[config.mk]
export PLATFORM = asap7
export DESIGN_NAME = buffer_verticais
export DESIGN_NICKNAME = d
export VERILOG_FILES = /design/src/rtl/buffer_verticais.sv
export SDC_FILE = /design/constraint.sdc
export NUM_CORES = 1
export LEC_CHECK = 0
export BUFFER_PORTS_ARGS = -buffer_cell BUFx2_ASAP7_75t_R
export CAP_MARGIN = 20
export CORE_MARGIN = 0.5
export CORE_UTILIZATION = 52
export CORNER = BC
export DETAILED_ROUTE_END_ITERATION = 8
export GPL_TIMING_DRIVEN = 0
export PLACE_DENSITY_LB_ADDON = 0.1
export SYNTH_ARGS = -nofsm -noshare
export SYNTH_HDL_FRONTEND = slang
export SYNTH_SLANG_ARGS = --single-unit
[constraint.sdc]
# times in ps, capacitances in fF
create_clock -name clock -period 310 [get_ports clock]
set_clock_uncertainty 5 [all_clocks]
set_input_delay 31 -clock clock [delete_from_list [all_inputs] [get_ports clock]]
set_output_delay 31 -clock clock [all_outputs]
set_load 10 [all_outputs]
[src/rtl/buffer_verticais.sv]
// Output register stage for the vertical sub-pixel filters: saturates 27 signed
// filter results to the unsigned pixel range and registers them with a load enable.
module buffer_verticais #(
  parameter int DATA_WIDTH = 8
) (
  input  logic                         clock,
  input  logic                         reset,
  input  logic                         enable,
  input  logic signed [DATA_WIDTH+1:0] in_0,  in_1,  in_2,  in_3,  in_4,
                                       in_5,  in_6,  in_7,  in_8,
  input  logic signed [DATA_WIDTH+2:0] in_9,  in_10, in_11, in_12, in_13,
                                       in_14, in_15, in_16, in_17,
  input  logic signed [DATA_WIDTH+1:0] in_18, in_19, in_20, in_21, in_22,
                                       in_23, in_24, in_25, in_26,
  output logic [DATA_WIDTH-1:0]        out_0,  out_1,  out_2,  out_3,  out_4,
                                       out_5,  out_6,  out_7,  out_8,  out_9,
                                       out_10, out_11, out_12, out_13, out_14,
                                       out_15, out_16, out_17, out_18, out_19,
                                       out_20, out_21, out_22, out_23, out_24,
                                       out_25, out_26
);

  localparam int unsigned NCH = 27;
  localparam int unsigned XW  = DATA_WIDTH + 3;

  logic [XW-1:0]         x [NCH];
  logic [DATA_WIDTH-1:0] q [NCH];

  // Groups A/C are sign-extended to the group B width so one saturator covers all
  // channels; sign extension keeps each value, hence each clamp result, unchanged.
  assign x[0]  = {in_0[DATA_WIDTH+1],  in_0};
  assign x[1]  = {in_1[DATA_WIDTH+1],  in_1};
  assign x[2]  = {in_2[DATA_WIDTH+1],  in_2};
  assign x[3]  = {in_3[DATA_WIDTH+1],  in_3};
  assign x[4]  = {in_4[DATA_WIDTH+1],  in_4};
  assign x[5]  = {in_5[DATA_WIDTH+1],  in_5};
  assign x[6]  = {in_6[DATA_WIDTH+1],  in_6};
  assign x[7]  = {in_7[DATA_WIDTH+1],  in_7};
  assign x[8]  = {in_8[DATA_WIDTH+1],  in_8};
  assign x[9]  = in_9;
  assign x[10] = in_10;
  assign x[11] = in_11;
  assign x[12] = in_12;
  assign x[13] = in_13;
  assign x[14] = in_14;
  assign x[15] = in_15;
  assign x[16] = in_16;
  assign x[17] = in_17;
  assign x[18] = {in_18[DATA_WIDTH+1], in_18};
  assign x[19] = {in_19[DATA_WIDTH+1], in_19};
  assign x[20] = {in_20[DATA_WIDTH+1], in_20};
  assign x[21] = {in_21[DATA_WIDTH+1], in_21};
  assign x[22] = {in_22[DATA_WIDTH+1], in_22};
  assign x[23] = {in_23[DATA_WIDTH+1], in_23};
  assign x[24] = {in_24[DATA_WIDTH+1], in_24};
  assign x[25] = {in_25[DATA_WIDTH+1], in_25};
  assign x[26] = {in_26[DATA_WIDTH+1], in_26};

  function automatic logic [DATA_WIDTH-1:0] sat(input logic [XW-1:0] v);
    if (v[XW-1])
      return '0;
    else if (|v[XW-2:DATA_WIDTH])
      return '1;
    else
      return v[DATA_WIDTH-1:0];
  endfunction

  always_ff @(posedge clock) begin
    if (reset) begin
      for (int unsigned i = 0; i < NCH; i++) q[i] <= '0;
    end else if (enable) begin
      for (int unsigned i = 0; i < NCH; i++) q[i] <= sat(x[i]);
    end
  end

  assign out_0  = q[0];
  assign out_1  = q[1];
  assign out_2  = q[2];
  assign out_3  = q[3];
  assign out_4  = q[4];
  assign out_5  = q[5];
  assign out_6  = q[6];
  assign out_7  = q[7];
  assign out_8  = q[8];
  assign out_9  = q[9];
  assign out_10 = q[10];
  assign out_11 = q[11];
  assign out_12 = q[12];
  assign out_13 = q[13];
  assign out_14 = q[14];
  assign out_15 = q[15];
  assign out_16 = q[16];
  assign out_17 = q[17];
  assign out_18 = q[18];
  assign out_19 = q[19];
  assign out_20 = q[20];
  assign out_21 = q[21];
  assign out_22 = q[22];
  assign out_23 = q[23];
  assign out_24 = q[24];
  assign out_25 = q[25];
  assign out_26 = q[26];

endmodule

==> results of run 1 <==
[layout by cell type (no fill, tap or decap)]
| master | netlist | layout |
|---|---|---|
| BUFx12f | 12 | 12 |
| BUFx2 | 51 | 1258 |
| OAI22x1 | 216 | 216 |
| OR2x2 | 10 | 10 |
| BUFx8 | 0 | 22 |
| INVx3 | 0 | 1 |
| BUFx24 | 0 | 1 |
| BUFx6f | 6 | 6 |
| DFFHQNx1 | 216 | 216 |
| INVx1 | 216 | 216 |
| OR3x1 | 27 | 27 |
| BUFx4f | 0 | 6 |
| NOR2x1 | 216 | 216 |
| INVx2 | 1 | 1 |
| BUFx4 | 0 | 3 |
| BUFx3 | 14 | 14 |
[critical path, stage by stage, from the launching register on]
cell      delay [ps]
DFFHQNx1          42
INVx1             12
BUFx2             28
[what timing repair did]
item                                   CTS  global route
endpoints found under the hold margin  216           134
hold buffers                           328           392
setup buffers                            0             0
[metal layers]
layer | part of all wire (%) | wire length (um) | vias to the layer above | GRT usage, %
M1 | - | - | 5577 | -
M2 | 28 | 1500 | 7901 | 31.8
M3 | 51 | 2790 | 1609 | 32.6
M4 | 15 | 811 | 423 | 8.00
M5 | 6.0 | 329 | 6 | 6.66
M6 | 0 | 0 | 4 | 0
M7 | 0.15 | 8 | - | 0
[logic make-up after synthesis]
| group | synth area share [%] |
|---|---|
| AO/OA/AOI/OAI | 23.3 |
| AND/OR/NAND/NOR | 16.4 |
| flip-flops | 46.6 |
| buffers and inverters | 13.7 |
[cell type report]
cell class | instances | area [sq um] | share of cell area (%)
repair buffers | 1198 | 87.3 | 37.7
multi-input cells | 469 | 53.6 | 23.1
well taps | 118 | 3.44 | 1.48
clock buffers | 41 | 5.95 | 2.57
inverters | 217 | 9.51 | 4.10
clock inverters | 1 | 0.0729 | 0.0314
flip-flops and latches | 216 | 63.0 | 27.2
plain buffers | 83 | 8.97 | 3.87
[stage by stage]
stage	setup WS [ps]	hold WS, ps	std cells	total power [W]	cell area, sq um
6_report	116	-32.3	2343	0.00287	232
5_1_grt	111	-35.7	2343	0.00291	232
4_1_cts	119	-33.9	1951	0.00271	203
3_5_place_dp	136	30.3	1581	0.00181	173
3_3_place_gp	135	30.0	1581	0.00180	173
2_1_floorplan	168	28.2	985	0.00163	135
[power by group through the flow]
stage | Combinational (W) | Sequential [W] | Clock [W]
after floorplan | 0.000430 | 0.00120 | 0
after global placement | 0.000605 | 0.00120 | 0
after detailed placement | 0.000606 | 0.00120 | 0
after CTS | 0.000695 | 0.00117 | 0.000848
after global routing | 0.000846 | 0.00118 | 0.000889
final | 0.000831 | 0.00117 | 0.000868
[worst max path at each step]
stage          depth (start not counted)      from   endpoint
6_report                               2  q[1][29]  out_19[5]
3_5_place_dp                           6    enable   q[0][86]
4_1_cts                                2  q[1][28]  out_19[4]
3_3_place_gp                           6    enable   q[0][86]
2_1_floorplan                          5     reset  q[0][102]
5_1_grt                                2  q[1][29]  out_19[5]
==> impl_metrics.env, run 1 <==
export IMPL_regToRegSetupSlack_ps=224
export IMPL_cell_internal_pwr_w=0.00195
export IMPL_worstPathMaxFanout=2
export IMPL_cts_root_buf="BUFx4"
export IMPL_finalCriticalPeriod_ps=194
export IMPL_io_pins=498
export IMPL_synth_top_area_cell="DFFHQNx1"
export IMPL_via_per_inst=6.62
export IMPL_vias=15500
export IMPL_holdWs_ps=-32.3
export IMPL_p_sw_share_pct=32.1
export IMPL_clk_pin_slew_ps=13
export IMPL_min_path_cells=3
export IMPL_rr_worst_depth=2
export IMPL_max_slew_margin_rel_pct=86.5
export IMPL_yosys_top_cells_area="DFFHQNx1 (47%), OAI22x1 (23%), NOR2x1 (14%)"
export IMPL_synth_fp_nets=1267
export IMPL_netlist_instances=985
export IMPL_htree_levels=1
export IMPL_syn_area_sq_um=135
export IMPL_area_growth_pct=71.7
export IMPL_min_to="q[0][47]"
export IMPL_ctsResizeCount=0
export IMPL_peakVddDrop_mv=9.65
export IMPL_wl_per_cell_um=2.32
export IMPL_period_share_pct=62.6
export IMPL_grt_util_all_layers_pct=16.1
export IMPL_ant_nets=0
export IMPL_holdCritPathClass="primary input to register"
export IMPL_cts_tree="built"
export IMPL_leakagePower_nw=133
export IMPL_crit_type="register to output port"
export IMPL_fin_util_pct=90.8
export IMPL_top_register="q"
export IMPL_rows=59
export IMPL_synth_seq_cells=216
export IMPL_dpl_hpwl_mm=2.70
export IMPL_die_area_sq_um=293
export IMPL_drt_iter0_markers=192
export IMPL_gp_congestion=0.588
export IMPL_die_x_um=17.1
export IMPL_p_switching_w=0.000924
export IMPL_synth_area_per_cell_sq_um=0.137
export IMPL_grt_pass1_vias=12400
export IMPL_rr_startpoint="q[1][54]"
export IMPL_cts_max_path_buffers=3
export IMPL_synthFlopType="DFFHQNx1"
export IMPL_slew_viol_final=0
export IMPL_ys_types=11
export IMPL_num_nets_final=2492
export IMPL_worst_pin_slew_ps=43.2
export IMPL_violations="hold timing"
export IMPL_worstPathArrival_ps=158
export IMPL_power_frac_seq_pct=40.9
export IMPL_max_freq_mhz=5150
export IMPL_pwr_density_cell_mw_per_mm2=12400
export IMPL_die_y_um=17.1
export IMPL_gr_total_overflow=0
export IMPL_fillers=715
export IMPL_cts_buffers=25
export IMPL_combPwrFrac_pct=28.9
export IMPL_largest_reg_flops=216
export IMPL_io_buffers=478
export IMPL_reg2reg_to="q[1][54]"
export IMPL_largestRegisters="q x216"
export IMPL_insertion_delay_ps=73
export IMPL_grt_max_degree=13
export IMPL_initial_core_util_pct=52.9
export IMPL_numClockSinks=216
export IMPL_hold_path_startpoint="in_5[7]"
export IMPL_cp_end_kind="output port"
export IMPL_antenna_cells=0
export IMPL_cp_required_ps=274
export IMPL_ys_async_sr_fraction_pct=0
export IMPL_drt_pass1_iterations=4
export IMPL_final_hold_violation_count=36
export IMPL_p_clk_share_pct=30.2
export IMPL_rsz0062_at_grt="no"
export IMPL_synth_seq_area_share_pct=46.6
export IMPL_drc=0
export IMPL_fin_setup_tns_ps=0
export IMPL_ys_warn_count=2
export IMPL_post_synth_top_area_fraction_pct=46.6
export IMPL_drive_gt1_share_pct=60.0
export IMPL_outcome="finished with violations"
export IMPL_setup_viol=0
export IMPL_drv_cap=0
export IMPL_cp_start_kind="register"
export IMPL_drt_total_wl_mm=5.44
export IMPL_grt_pass1_wl_mm=6.15
export IMPL_core_sq_um=255
export IMPL_synth_common_cells="DFFHQNx1 (216), INVx1 (216), NOR2x1 (216), OAI22x1 (216), BUFx2 (51)"
(Power assumes the default switching activity.)
==> run 2, diff against run 1 <==
--- a/config.mk
+++ b/config.mk
@@ -8,7 +8,7 @@
 export BUFFER_PORTS_ARGS = -buffer_cell BUFx2_ASAP7_75t_R
 export CAP_MARGIN = 20
 export CORE_MARGIN = 0.5
-export CORE_UTILIZATION = 52
+export CORE_UTILIZATION = 44
 export CORNER = BC
 export DETAILED_ROUTE_END_ITERATION = 8
 export GPL_TIMING_DRIVEN = 0
==> constraint.sdc (replaced) <==
# times in ps, capacitances in fF
create_clock -name clock -period 170 [get_ports clock]
set_clock_uncertainty 5 [all_clocks]
set_input_delay 17 -clock clock [delete_from_list [all_inputs] [get_ports clock]]
set_output_delay 17 -clock clock [all_outputs]
set_load 10 [all_outputs]
==> impl_metrics.env, run 2 (synthesized netlist as in run 1, its figures left out) <==
export IMPL_grt_pass1_wl_mm=6.02
export IMPL_hold_path_startpoint="in_11[2]"
export IMPL_gp_congestion=0.600
export IMPL_setup_ws_ps=-0.625
export IMPL_num_nets_final=2719
export IMPL_wl_m2_mm=1.66
export IMPL_dpl_hpwl_mm=2.71
export IMPL_max_freq_mhz=5860
export IMPL_cts_tree="built"
export IMPL_worstPathMaxFanout=2
export IMPL_initial_core_util_pct=44.8
export IMPL_area_growth_pct=95.0
export IMPL_startpoint="q[1][45]"
export IMPL_postLayoutCellArea_sq_um=263
export IMPL_busiest_layer="M3"
export IMPL_worstPathArrival_ps=149
export IMPL_grt_max_degree=13
export IMPL_antenna_cells=0
export IMPL_finalCriticalPeriod_ps=171
export IMPL_leakagePower_nw=175
export IMPL_outcome="finished with violations"
export IMPL_drt_total_wl_mm=5.63
export IMPL_numClockSinks=216
export IMPL_largest_reg_flops=216
export IMPL_dp_cells=1591
export IMPL_period_share_pct=100
export IMPL_cp_required_ps=148
export IMPL_holdWs_ps=-46.1
export IMPL_cp_end_kind="output port"
export IMPL_violations="hold timing, setup timing"
export IMPL_ant_nets=0
export IMPL_die_area_sq_um=343
export IMPL_rows=64
export IMPL_final_instance_count_excl_fill=2583
export IMPL_cp_start_kind="register"
export IMPL_p_clk_share_pct=30.8
export IMPL_top_register="q"
export IMPL_via_per_inst=6.28
export IMPL_drt_pass1_iterations=4
export IMPL_clk_pin_slew_ps=14
export IMPL_combPwrFrac_pct=31.9
export IMPL_drive_gt1_share_pct=63.7
export IMPL_drt_iter0_markers=236
export IMPL_io_pins=498
export IMPL_fillers=935
export IMPL_use_m4_pct=7.25
export IMPL_holdCritPathClass="primary input to register"
export IMPL_place_area_sq_um=174
export IMPL_p_sw_share_pct=30.8
export IMPL_largestRegisters="q x216"
export IMPL_max_slew_margin_rel_pct=85.2
export IMPL_worst_pin_slew_ps=47.3
export IMPL_layout_commonest_cell="BUFx2"
export IMPL_p_switching_w=0.00175
export IMPL_insertion_delay_ps=71
export IMPL_dr_wl_m4_um=755
export IMPL_place_ws_ps=7.21
export IMPL_cts_buffers=26
export IMPL_wl_m3_mm=2.88
export IMPL_setup_viol=5
export IMPL_grt_util_all_layers_pct=13.6
export IMPL_cts_root_buf="BUFx4"
export IMPL_final_hold_violation_count=212
export IMPL_pwr_density_cell_mw_per_mm2=21600
export IMPL_die_x_um=18.5
export IMPL_peakVddDrop_mv=6.56
export IMPL_gr_usage_m2_pct=27.0
export IMPL_drv_cap=0
export IMPL_seq_area_sq_um=63.0
export IMPL_grt_use_m3_pct=27.5
export IMPL_layout_common_cells="BUFx2 (1082), BUFx3 (267)"
export IMPL_cts_max_path_buffers=3
export IMPL_die_y_um=18.5
export IMPL_grt_pass1_vias=12400
export IMPL_rsz0062_at_grt="yes"
export IMPL_slew_viol_final=0
export IMPL_crit_type="register to output port"
export IMPL_wl_per_cell_um=2.18
export IMPL_rr_startpoint="q[0][80]"
export IMPL_core_sq_um=301
export IMPL_multiInputGateArea_sq_um=53.6
export IMPL_gr_total_overflow=0
export IMPL_drc=0
export IMPL_power_frac_seq_pct=37.3
export IMPL_vias=16200
export IMPL_io_buffers=478
export IMPL_htree_levels=1
export IMPL_cell_internal_pwr_w=0.00394
[run 2: cell types whose count changed in the layout (fill, tap and decap cells not counted), sizes merged]
| cell | delta |
|---|---|
| BUF | +231 |
| INV | -1 |
[run 2: critical path, cell delays in order (launching register included)]
cell and delay, ps:
DFFHQNx1 43, INVx1 13, BUFx6f 18
[run 2: cell type report]
type / count / area share, %
repair buffers: 1424 / 44.6
flip-flops and latches: 216 / 23.9
multi-input cells: 469 / 20.4
inverters: 217 / 3.61
plain buffers: 83 / 3.40
clock buffers: 46 / 2.65
well taps: 128 / 1.42
[run 2: worst paths after layout]
check              end  slack [ps]  cells past startpoint
max          out_21[5]        -0.6                      2
min           q[0][90]         -46                      3
max reg2reg   q[0][80]          67                      4
min reg2reg   q[0][95]          31                      1
[run 2: stage by stage]
stage	total power, W	setup TNS [ps]	utilization (%)
4_1_cts	0.00520	-3.81	69.8
3_3_place_gp	0.00329	0	57.6
5_1_grt	0.00579	-364	87.4
6_report	0.00569	-1.17	87.4
2_1_floorplan	0.00296	0	-
3_5_place_dp	0.00329	0	57.6
[run 2: metal layers]
| metal | vias to the layer above | part of all wire (%) |
|---|---|---|
| M3 | 1485 | 51 |
| M6 | 0 | 0 |
| M4 | 396 | 13 |
| M1 | 6034 | - |
| M2 | 8293 | 29 |
| M5 | 2 | 5.9 |
| M7 | - | 0 |
[run 2: timing repair]
| item | CTS | global route |
|---|---|---|
| setup buffers | 21 | 161 |
| hold buffers | 332 | 432 |
| endpoints found under the setup margin | 216 | 216 |
| gates resized for setup | 236 | 253 |
| endpoints found under the hold margin | 216 | 216 |
| pin swaps | 0 | 0 |
[run 2: power by group through the flow]
| stage | logic, W | clock network [W] | registers [W] |
|---|---|---|---|
| 2_1_floorplan | 0.000785 | 0 | 0.00218 |
| 3_3_place_gp | 0.00111 | 0 | 0.00219 |
| 3_5_place_dp | 0.00111 | 0 | 0.00219 |
| 4_1_cts | 0.00134 | 0.00173 | 0.00213 |
| 5_1_grt | 0.00185 | 0.00181 | 0.00212 |
| 6_report | 0.00182 | 0.00175 | 0.00212 |
==> run 3, diff against run 2 <==
--- a/config.mk
+++ b/config.mk
@@ -5,6 +5,7 @@
 export SDC_FILE = /design/constraint.sdc
 export NUM_CORES = 1
 export LEC_CHECK = 0
+export ABC_CLOCK_PERIOD_IN_PS = 170
 export BUFFER_PORTS_ARGS = -buffer_cell BUFx2_ASAP7_75t_R
 export CAP_MARGIN = 20
 export CORE_MARGIN = 0.5
@@ -12,7 +13,7 @@
 export CORNER = BC
 export DETAILED_ROUTE_END_ITERATION = 8
 export GPL_TIMING_DRIVEN = 0
-export PLACE_DENSITY_LB_ADDON = 0.1
+export PLACE_DENSITY = 0.79
 export SYNTH_ARGS = -nofsm -noshare
 export SYNTH_HDL_FRONTEND = slang
 export SYNTH_SLANG_ARGS = --single-unit
==> impl_metrics.env, run 3 (synthesized netlist as in run 1, its figures left out) <==
export IMPL_grt_pass1_vias=13200
export IMPL_dr_wl_m4_mm=1.01
export IMPL_drive_gt1_share_pct=64.4
export IMPL_p_sw_share_pct=32.2
export IMPL_setup_viol=55
export IMPL_regToRegSetupSlack_ps=60
export IMPL_power_frac_seq_pct=37.1
export IMPL_hold_path_startpoint="in_20[3]"
export IMPL_ant_nets=0
export IMPL_largestRegisters="q x216"
export IMPL_min_to="q[1][35]"
export IMPL_die_area_sq_um=343
export IMPL_cp_cell_sequence="INVx1 > BUFx6f"
export IMPL_insertion_delay_ps=73
export IMPL_gp_congestion=0.607
export IMPL_htree_levels=1
export IMPL_crit_type="register to output port"
export IMPL_die_x_um=18.5
export IMPL_via_per_inst=6.74
export IMPL_die_y_um=18.5
export IMPL_wl_m3_mm=3.67
export IMPL_cp_required_ps=148
export IMPL_period_share_pct=103
export IMPL_place_area_sq_um=174
export IMPL_worst_pin_slew_ps=47.1
export IMPL_min_path_cells=3
export IMPL_setup_ws_ps=-4.44
export IMPL_postLayoutCellArea_sq_um=268
export IMPL_p_total_w=0.00574
export IMPL_holdWs_ps=-47.2
export IMPL_io_pins=498
export IMPL_crit_family="flip-flops"
export IMPL_cts_tree="built"
export IMPL_slowest_stage="DFFHQNx1"
export IMPL_clk_pin_slew_ps=16
export IMPL_drt_iter0_markers=267
export IMPL_pwr_density_cell_mw_per_mm2=21400
export IMPL_largest_reg_flops=216
export IMPL_initial_core_util_pct=44.8
export IMPL_rows=64
export IMPL_drc=0
export IMPL_max_slew_margin_rel_pct=85.3
export IMPL_final_instance_count_excl_fill=2623
export IMPL_grt_max_degree=13
export IMPL_worstPathMaxFanout=2
export IMPL_layout_common_cells="BUFx2 (1101), BUFx3 (263), NOR2x1 (216), OAI22x1 (216), DFFHQNx1 (216)"
export IMPL_reg2reg_to="q[1][55]"
export IMPL_outcome="finished with violations"
export IMPL_dpl_hpwl_mm=2.80
export IMPL_cts_root_buf="BUFx4"
export IMPL_finalCriticalPeriod_ps=174
export IMPL_combPwrFrac_pct=33.1
export IMPL_max_freq_mhz=5730
export IMPL_grt_util_all_layers_pct=15.5
export IMPL_p_switching_w=0.00185
export IMPL_max_stage_delay_ps=45
export IMPL_rr_startpoint="q[1][55]"
export IMPL_cp_start_kind="register"
export IMPL_p_clk_share_pct=29.8
export IMPL_cell_internal_pwr_w=0.00389
export IMPL_drt_pass1_iterations=4
export IMPL_rsz0062_at_grt="yes"
export IMPL_dp_cells=1591
export IMPL_gr_total_overflow=0
export IMPL_drv_cap=0
export IMPL_antenna_cells=0
export IMPL_final_hold_violation_count=214
export IMPL_layout_commonest_cell="BUFx2"
export IMPL_vias=17700
export IMPL_grt_pass1_wl_mm=6.77
export IMPL_cts_buffers=25
export IMPL_drt_total_wl_mm=7.02
export IMPL_cts_max_path_buffers=3
export IMPL_numClockSinks=216
export IMPL_top_register="q"
export IMPL_io_buffers=478
export IMPL_wl_m2_mm=1.82
export IMPL_rr_worst_depth=4
export IMPL_peakVddDrop_mv=8.87
export IMPL_wl_per_cell_um=2.68
export IMPL_worstPathArrival_ps=152
export IMPL_area_growth_pct=98.3
export IMPL_core_sq_um=301
export IMPL_num_nets_final=2759
export IMPL_violations="hold timing, setup timing"
export IMPL_holdCritPathClass="primary input to register"
export IMPL_path_buf_inv=2
export IMPL_cp_end_kind="output port"
export IMPL_slew_viol_final=0
export IMPL_leakagePower_nw=181
-- run 3: cell types whose count changed in the layout (fill, tap and decap cells not counted) --
cell / delta
INVx3: +2
BUFx3: -4
BUFx4f: -2
BUFx8: -2
BUFx2: +19
INVx1: -3
BUFx6f: +27
INVx2: +3
-- run 3: tightest hold or removal path, delay by kind of cell --
family                 cells  cell delay (ps)
AO/OA/AOI/OAI              1                7
buffers and inverters      1               12
AND/OR/NAND/NOR            1                9
-- run 3: worst max path at each step --
stage	from	end	slack (ps)	depth (start not counted)
finish	q[1][29]	out_19[5]	-4	2
global route	q[1][29]	out_19[5]	-9	2
CTS	q[1][73]	out_25[1]	-1	2
floorplan	reset	q[0][102]	42	5
detailed placement	enable	q[1][22]	7	6
global placement	enable	q[1][30]	8	6
-- run 3: per-layer routing --
metal | vias up | global-route usage, %
M1 | 6114 | -
M2 | 8970 | 29.0
M3 | 2064 | 33.5
M4 | 521 | 7.10
M5 | 6 | 6.00
M6 | 0 | 0
M7 | - | 0
-- run 3: power by group through the flow --
| stage | registers, W | clock network [W] | logic (W) |
|---|---|---|---|
| final | 0.00213 | 0.00171 | 0.00190 |
| after global routing | 0.00213 | 0.00174 | 0.00193 |
| after CTS | 0.00213 | 0.00164 | 0.00138 |
| after detailed placement | 0.00219 | 0 | 0.00111 |
| after global placement | 0.00219 | 0 | 0.00111 |
| after floorplan | 0.00218 | 0 | 0.000785 |
-- run 3: final cells by class --
class	instances	area, sq um
clock buffers	43	6.37
clock inverters	2	0.146
plain buffers	83	8.97
multi-input cells	469	53.6
well taps	128	3.73
inverters	217	9.55
fillers	783	33.5
flip-flops and latches	216	63.0
repair buffers	1465	123
-- run 3: timing repair --
item                                    4_1_cts  5_1_grt
hold buffers                                340      440
setup buffers                                51      156
endpoints found under the hold margin       216      216
gates resized for setup                     272      276
endpoints found under the setup margin      216      215
-- run 3: per-stage QoR --
step / setup WS (ps) / TNS, ps / util (%)
floorplan: 42.1 / 0 / -
global placement: 8.09 / 0 / 57.6
detailed placement: 7.38 / 0 / 57.6
CTS: -1.26 / -3.78 / 71.1
global route: -9.01 / -567 / 88.9
finish: -4.44 / -85.8 / 88.9
